**src/rtl/nth_bit_select_if.sv**
```systemverilog
// Request/result bundle for nth_bit_select: operand and rank in, found flag and bit position out.
interface nth_bit_select_if #(
  parameter int DATA_WIDTH = 32
);
  localparam int IW = $clog2(DATA_WIDTH);

  logic [DATA_WIDTH-1:0] operand;
  logic [IW-1:0]         index;
  logic                  data_valid;
  logic                  result_valid;
  logic                  idle;
  logic                  found;
  logic [IW-1:0]         position;

  modport master (
    output operand,
    output index,
    output data_valid,
    input  result_valid,
    input  idle,
    input  found,
    input  position
  );

  modport slave (
    input  operand,
    input  index,
    input  data_valid,
    output result_valid,
    output idle,
    output found,
    output position
  );
endinterface

```
**src/rtl/nth_bit_select.sv**
```systemverilog
// Iterative select: finds the bit position of the k-th set bit, scanning one nibble per cycle.
// Define NTH_BIT_SELECT_EARLY_EXIT_EN to finish right after the hit nibble instead of always scanning the full word.
module nth_bit_select #(
  parameter int DATA_WIDTH = 32
) (
  input  logic               clk_i,
  input  logic               rst_n_i,
  input  logic               clk_en_i,
  nth_bit_select_if.slave    bus
);
  localparam int IW = $clog2(DATA_WIDTH);
  localparam int NIBBLES = DATA_WIDTH / 4;
  localparam int CW = $clog2(NIBBLES);

  typedef enum logic {IDLE, SCAN} state_t;

  state_t                state, state_n;
  logic [DATA_WIDTH-1:0] data, data_n;
  logic [IW-1:0]         remain, remain_n;
  logic [CW-1:0]         cnt, cnt_n;
  logic                  result_valid, result_valid_n;
  logic                  found, found_n;
  logic [IW-1:0]         position, position_n;

  logic [2:0]            nib_pop;
  logic [1:0]            nib_off;
  logic                  hit;
  logic                  last;

  function automatic logic [2:0] pop4(input logic [3:0] nib);
    return 3'(nib[0]) + 3'(nib[1]) + 3'(nib[2]) + 3'(nib[3]);
  endfunction

  // Position of the rank-th set bit within a nibble; only meaningful when rank < pop4(nib).
  function automatic logic [1:0] nib_offset(input logic [3:0] nib, input logic [1:0] rank);
    logic [2:0] seen;
    logic [1:0] off;
    seen = '0;
    off  = '0;
    for (int i = 0; i < 4; i++) begin
      if (nib[i]) begin
        if (seen == {1'b0, rank}) off = 2'(i);
        seen = seen + 3'd1;
      end
    end
    return off;
  endfunction

  assign nib_pop = pop4(data[3:0]);
  assign nib_off = nib_offset(data[3:0], remain[1:0]);
  assign hit     = remain < IW'(nib_pop);
  assign last    = cnt == CW'(NIBBLES - 1);

  always_comb begin
    state_n        = state;
    data_n         = data;
    remain_n       = remain;
    cnt_n          = cnt;
    result_valid_n = result_valid;
    found_n        = found;
    position_n     = position;
    case (state)
      IDLE: begin
        if (bus.data_valid) begin
          data_n         = bus.operand;
          remain_n       = bus.index;
          cnt_n          = '0;
          result_valid_n = 1'b0;
          found_n        = 1'b0;
          position_n     = '0;
          state_n        = SCAN;
        end
      end
      SCAN: begin
        // Once found, the latched result and remainder are frozen for the rest of the scan.
        if (!found) begin
          if (hit) begin
            found_n    = 1'b1;
            position_n = {cnt, nib_off};
          end else begin
            remain_n = remain - IW'(nib_pop);
          end
        end
        data_n = data >> 4;
        cnt_n  = cnt + CW'(1);
`ifdef NTH_BIT_SELECT_EARLY_EXIT_EN
        if (hit || last) begin
          state_n        = IDLE;
          result_valid_n = 1'b1;
        end
`else
        if (last) begin
          state_n        = IDLE;
          result_valid_n = 1'b1;
        end
`endif
      end
      default: state_n = IDLE;
    endcase
  end

  always_ff @(posedge clk_i or negedge rst_n_i) begin
    if (!rst_n_i) begin
      state        <= IDLE;
      result_valid <= 1'b0;
      found        <= 1'b0;
      position     <= '0;
      data         <= '0;
      remain       <= '0;
      cnt          <= '0;
    end else if (clk_en_i) begin
      state        <= state_n;
      result_valid <= result_valid_n;
      found        <= found_n;
      position     <= position_n;
      data         <= data_n;
      remain       <= remain_n;
      cnt          <= cnt_n;
    end
  end

  assign bus.result_valid = result_valid;
  assign bus.idle         = state == IDLE;
  assign bus.found        = found;
  assign bus.position     = position;
endmodule

```
**src/flat_wrapper.sv**
```systemverilog
// flat-port wrapper written by rule: the top's interface ports become plain ports
module nth_bit_select_flat 
#(
  parameter int DATA_WIDTH = 32
)
  (clk_i, rst_n_i, clk_en_i, bus_operand, bus_index, bus_data_valid, bus_result_valid, bus_idle, bus_found, bus_position);
  nth_bit_select_if #(.DATA_WIDTH(DATA_WIDTH)) bus_i ();
  input  logic clk_i;
  input  logic rst_n_i;
  input  logic clk_en_i;
  input wire logic [$bits(bus_i.operand)-1:0] bus_operand;
  input wire logic [$bits(bus_i.index)-1:0] bus_index;
  input wire logic [$bits(bus_i.data_valid)-1:0] bus_data_valid;
  output wire logic [$bits(bus_i.result_valid)-1:0] bus_result_valid;
  output wire logic [$bits(bus_i.idle)-1:0] bus_idle;
  output wire logic [$bits(bus_i.found)-1:0] bus_found;
  output wire logic [$bits(bus_i.position)-1:0] bus_position;
  assign bus_i.operand = bus_operand;
  assign bus_i.index = bus_index;
  assign bus_i.data_valid = bus_data_valid;
  assign bus_result_valid = bus_i.result_valid;
  assign bus_idle = bus_i.idle;
  assign bus_found = bus_i.found;
  assign bus_position = bus_i.position;
  nth_bit_select #(.DATA_WIDTH(DATA_WIDTH)) u_core (.clk_i(clk_i), .rst_n_i(rst_n_i), .clk_en_i(clk_en_i), .bus(bus_i));
endmodule
```
**config.mk**
```make
export PLATFORM = asap7
export DESIGN_NAME = nth_bit_select_flat
export DESIGN_NICKNAME = d
export VERILOG_FILES = /design/src/rtl/nth_bit_select_if.sv /design/src/rtl/nth_bit_select.sv /design/src/flat_wrapper.sv
export SDC_FILE = /design/constraint.sdc
export NUM_CORES = 1
export LEC_CHECK = 0
export BUFFER_PORTS_ARGS = -buffer_cell BUFx2_ASAP7_75t_R
export CORE_MARGIN = 0.75
export CORE_UTILIZATION = 31
export CORNER = BC
export CTS_BUF_LIST = BUFx8_ASAP7_75t_R
export DETAILED_ROUTE_END_ITERATION = 7
export PLACE_DENSITY_LB_ADDON = 0.05
export SLEW_MARGIN = 0
export SYNTH_ARGS = -nofsm -noshare
export SYNTH_HDL_FRONTEND = slang
export SYNTH_SLANG_ARGS = --single-unit
```
**constraint.sdc**
```tcl
# times in ps, capacitances in fF
create_clock -name clk_i -period 280 [get_ports clk_i]
set_input_delay 56 -clock clk_i [delete_from_list [all_inputs] [get_ports clk_i]]
set_output_delay 56 -clock clk_i [all_outputs]
set_load 1 [all_outputs]
```
# --- Word level (Yosys, flattened, before mapping) ---
# Index checks and enable logic that the tools add are counted.
op_classes:
  n_reduce_logical: 4
  n_mux: 30
  n_div: 0
  bitwise_logic: 1
  mul: 0
  addsub: 7
  magnitude_cmp: 1
  shifts: 0
  eq_ne: 9
ops:
  columns: ["operator", "count"]
  rows:
  - ["32-bit one-hot mux with 2 select lines", 1]
  - ["32-bit 2-to-1 mux", 1]
  - ["5-bit 2-to-1 mux", 6]
  - ["5-bit one-hot mux with 2 select lines", 2]
  - ["2-bit 2-to-1 mux", 5]
  - ["2-bit inequality test (second input constant)", 5]
  - ["3-bit 2-to-1 mux", 3]
  - ["1-bit 2-to-1 mux", 8]
  - ["4-bit AND reduction", 2]
  - ["3-bit by 1-bit adder with 3-bit output", 2]
  - ["3-bit by 1-bit adder with 3-bit output (second input constant)", 2]
  - ["3-bit by 2-bit equality test with 1-bit output", 2]
  - ["1-bit one-hot mux with 2 select lines", 3]
  - ["3-bit one-hot mux with 2 select lines", 1]
  - ["5-bit by 3-bit less-than comparator with 1-bit output", 1]
  - ["5-bit by 3-bit subtractor with 5-bit output", 1]
  - ["3-bit equality test (second input constant)", 1]
  - ["3-bit AND reduction", 1]
  - ["1-bit by 1-bit adder with 2-bit output", 1]
  - ["1-bit by 1-bit adder with 2-bit output (second input constant)", 1]
  - ["1-bit by 2-bit equality test with 1-bit output", 1]
  - ["2-bit AND reduction", 1]
  - ["1-bit inverter", 1]
totals:
  n_memories: 0
  out_inout_bits: 8
  romBits: 0
  inputBits: 41
  word_cells: 59
  ramBits: 0
  regBits: 48
  latchBits: 0

# --- Depth between registers and ports, before layout ---
depth:
  word_depth: 11
  ltp_mapped: 11
  depth_no_buf: 9

# --- Worst setup path after synthesis ---
# OpenSTA, ideal clock, no wires.
synth_path:
  path_type: "register to register"
  from: "register u_core.data[0]"
  to: "register u_core.position[2] (netlist: u_core.bus.position[2])"
  t_required_ps: 264.5
  path_slack_ps: -36.9
  stages_incl_launch_ff: 12
  synth_period_minus_slack_ps: 316.9
  t_arrival_ps: 301.3
  n_path_buf: 3
  setup_ps: 15.5
  cell_sequence: "DFFASRHQNx1 -> BUFx6f -> INVx1 -> FAx1 -> XOR2x1 -> AO32x1 -> AO32x1 -> BUFx6f -> AND4x1 -> AO21x1 -> BUFx6f -> OAI22x1"
synth_between:
  elab_chain_cells: 6
synth_lines:
  columns: ["element", "line_no", "rtl"]
  rows:
  - ["from (decl)", "nth_bit_select.sv:18", "logic [DATA_WIDTH-1:0] data, data_n;"]
  - ["from (signal assigned)", "nth_bit_select.sv:116", "data <= data_n;"]
  - ["1-bit by 1-bit adder with 2-bit output", "nth_bit_select.sv:31", "return 3'(nib[0]) + 3'(nib[1]) + 3'(nib[2]) + 3'(nib[3]);"]
  - ["3-bit by 1-bit adder with 3-bit output (2 in series)", "nth_bit_select.sv:31", null]
  - ["5-bit by 3-bit less-than comparator with 1-bit output", "nth_bit_select.sv:51", "assign hit = remain < IW'(nib_pop);"]
  - ["2-bit inequality test (no line)", null, null]
  - ["4-bit AND reduction (no line)", null, null]
  - ["to (signal assigned)", "nth_bit_select.sv:115", "position <= position_n;"]
  - ["to (decl)", "nth_bit_select.sv:23", "logic [IW-1:0] position, position_n;"]
# Every way passes these cells.
# A chain may end at the register's enable or synchronous reset.

# --- Worst setup path in the final report ---
layout_path:
  from: "register u_core.data[0]"
  to: "register u_core.position[0] (netlist: u_core.bus.position[0])"
layout_between:
  elab_chain_cells: 11
  word_cells_on_any_way: 23
  classes_between: "5 x add/sub; 1 x order compare; 4 x eq/ne; 12 x mux; 1 x reduce/logical"
layout_lines:
  columns: ["element"]
  rows:
  - ["branches (longest 11 deep; another with 5-bit by 3-bit less-than comparator with 1-bit output)"]
# Parallel ways; which one is timed is not known. The select of a mux whose other input is x is not followed.

==> summary.md <==
| Metric | Value |
|---|---|
| Asr flop ratio synth | `between 90% and 100%` |
| Peak Freq | `around 3700 MHz` |
| Synth cell types | `33` |
| Period utilisation layout | `97.28%` |
| Gr usage total | `6.645%` |
| Status | `finished, final reports clean` |
| H-tree Lvls | `2` |
| Yosys warning count | `1` |
| Skew final | `1.988 ps` |
| DRC violations left | `0` |
| Area Growth Syn to Fin | `20.13%` |
| I/O Pins | `between 40 and 50` |
| TritonCTS clock tree | `done` |
| TritonCTS Buffers | `5` |
| GRT overflow | `0` |
| Final hold vios | `0` |
| Maximum VDD drop | `~7 mV` |
| Core footprint | `roughly 130 um^2` |
| Die Ht | `approximately 13 um` |
| # fillers | `about 690` |
| Crit-path max FO | `5` |
| Row Count | `42` |
| Min Hold Slack | `between 30 and 40 ps` |
| CP endpoint kind | `flop` |
| Syn_area_per_cell | `0.1482 um^2` |
| Area contributors post-synth | `DFFASRHQNx1 44%, AOI21x1 8.7%, OA211x2 8.5%` |
| Worst setup SP type | `flop` |
| Number of I/O port buffers | `48` |
| Register area share after synthesis | `between 40% and 50%` |
| Setup-failing EPs final | `0` |
| Rel. slew slack | `45.64%` |
| Initial core utilization | `between 30% and 40%` |
| Antenna fix cells | `0` |
| Slew Limit Fails | `0` |
| RSZ-0062 raised after global routing | `yes` |
| Max-capacitance violation count | `0` |
| Leading area contributor after synthesis | `DFFASRHQNx1` |
| Worst Setup Path Type | `flop to flop` |
| Post-synth top area share | `between 40% and 50%` |
| Setup_tns | `0 ps` |
| Tmin final | `between 200 and 300 ps` |
| Final #Nets | `just over 400` |
| Crit path arrival time | `296 ps` |
| CTS Root Cell | `BUFx8` |
| Largest net degree at the start of global routing | `between 70 and 80` |
| Drt wl/cell | `1.868 um` |
| Tot Pwr | `roughly 0.0016 W` |
| Share of layout cells above drive strength 1 | `33.69%` |
| Clock Path Buffers | `2` |
| Setup ws final | `roughly 7.6 ps` |
| Pwr Density | `approximately 32000 mW/mm^2` |
| DP HPWL | `roughly 590 um` |
| Clock transition at path regs | `14 ps` |
| Vias post-DR | `a little under 3000` |
| Final ANT Viol Nets | `0` |
| Gate count of the mapped netlist | `279` |
| Vias in the first global route | `2876` |
| Final WL | `850 um` |
| Req. time, crit path | `303 ps` |
| Vias per cell | `between 6 and 7` |
| Reg-to-reg slack, setup | `about 7.6 ps` |
| Clk sinks | `48` |
| DR pass1 iterations | `2` |
| Netlist Area Pre-Place | `between 40 and 50 um^2` |
| Worst-Skew Late Latency | `approximately 38 ps` |
| Die X | `around 13 um` |
| Highest-count cells in the layout ignoring fill and taps | `48 x BUFx2, 48 x DFFASRHQNx1, 48 x TIEHIx1` |
| Yosys reg bits | `48` |
| Actual slew at the worst max-slew pin | `173.9 ps` |
| Worst Hold Class | `input port to flop` |
| Die area | `~170 um^2` |
| Place WS | `-4.622 ps` |
| Leakage | `around 24 nW` |
| Top_reg_cell synth | `DFFASRHQNx1` |
| Initial DRC count | `between 60 and 70` |
| Final core utilization | `between 30% and 40%` |
| Gpl congestion | `0.5043` |
| First-pass GRT wire length | `approximately 1400 um` |
## critical path: stages (launching register included)
cell and delay (ps):
DFFASRHQNx1 50, INVx4 8, FAx1 39, BUFx3 18, XOR2x2 25, AO32x1 17
AO32x2 30, NAND3x2 11, OR4x2 41, OAI22x1 15
## registers in the layout, indices dropped and copies added (netlist names)
name	cells
u_core.remain	5
u_core.bus.found	1
u_core.bus.position	5
u_core.state	1
u_core.cnt	3
u_core.data	32
u_core.bus.result_valid	1
## where the power goes
group	internal [W]	leakage (nW)	total, W	switching, W
registers	0.000427	5.63	0.000557	0.000130
logic	0.000440	17.0	0.000847	0.000406
clock network	0.0000846	0.859	0.000174	0.0000898
## synth_stat cells, types with 3 or more instances
master / n
AO221x1: 3
AND3x1: 11
OAI22x1: 5
BUFx2: 21
AND4x1: 4
AO22x1: 3
OA211x2: 30
OA21x2: 6
DFFASRHQNx1: 48
NAND2x1: 33
OAI21x1: 5
AND2x2: 3
AOI221x1: 3
AO21x1: 9
NOR2x1: 5
INVx1: 28
BUFx6f: 6
OR3x1: 5
OR4x1: 3
AOI21x1: 31
## repair_timing
action,CTS,global route
setup buffers,1,3
hold buffers,0,0
pin swaps,1,9
setup endpoints to repair,6,7
resized for setup,1,1
cloned,0,0
## metal layers
layer	routed length (um)	up-vias	global-route usage, %
M7	0	-	0
M5	30	0	2.523
M3	421	124	13.18
M2	350	1693	14.94
M4	48	38	1.916
M6	0	0	0
M1	-	1105	-
## final cells by class
class                   instances  area (um^2)  area share [%]
clock buffers                   5       0.8748           1.761
clock inverters                 2       0.1458          0.2935
inverters                      28        1.312           2.642
multi-input cells             175        19.49           39.24
flip-flops and latches         48        18.20           36.63
well taps                      84        2.449           4.931
tie cells                      48        2.100           4.227
repair buffers                 65        5.103           10.27
## per-stage QoR
step	instances	area (um^2)
2_1_floorplan	326	43.48
3_3_place_gp	444	48.22
5_1_grt	455	49.67
6_report	455	49.67
4_1_cts	452	49.34
3_5_place_dp	444	48.22
## final timing paths
path	from	end	cells past startpoint
max in group asynchronous	rst_n_i	u_core.data[7]	1
max	u_core.data[0]	u_core.bus.position[0]	9
max reg2reg	u_core.data[0]	u_core.bus.position[0]	9
min	bus_index[4]	u_core.remain[4]	2
min in group asynchronous	rst_n_i	u_core.data[25]	1
min reg2reg	u_core.data[11]	u_core.data[11]	1
## kinds of logic (layout without fill, tap and decap cells)
| group | count (synthesis) | after routing | synth area share [%] |
|---|---|---|---|
| AO/OA/AOI/OAI | 100 | 100 | 28.88 |
| AND/OR/NAND/NOR | 68 | 68 | 15.27 |
| buffers and inverters | 55 | 100 | 8.780 |
| flip-flops | 48 | 48 | 44.01 |
| XOR/XNOR | 5 | 5 | 1.975 |
| adder cells (fa/ha/maj) | 2 | 2 | 0.9873 |
| other | 1 | 48 | 0.1058 |
Power figures use the tool's default switching activity.
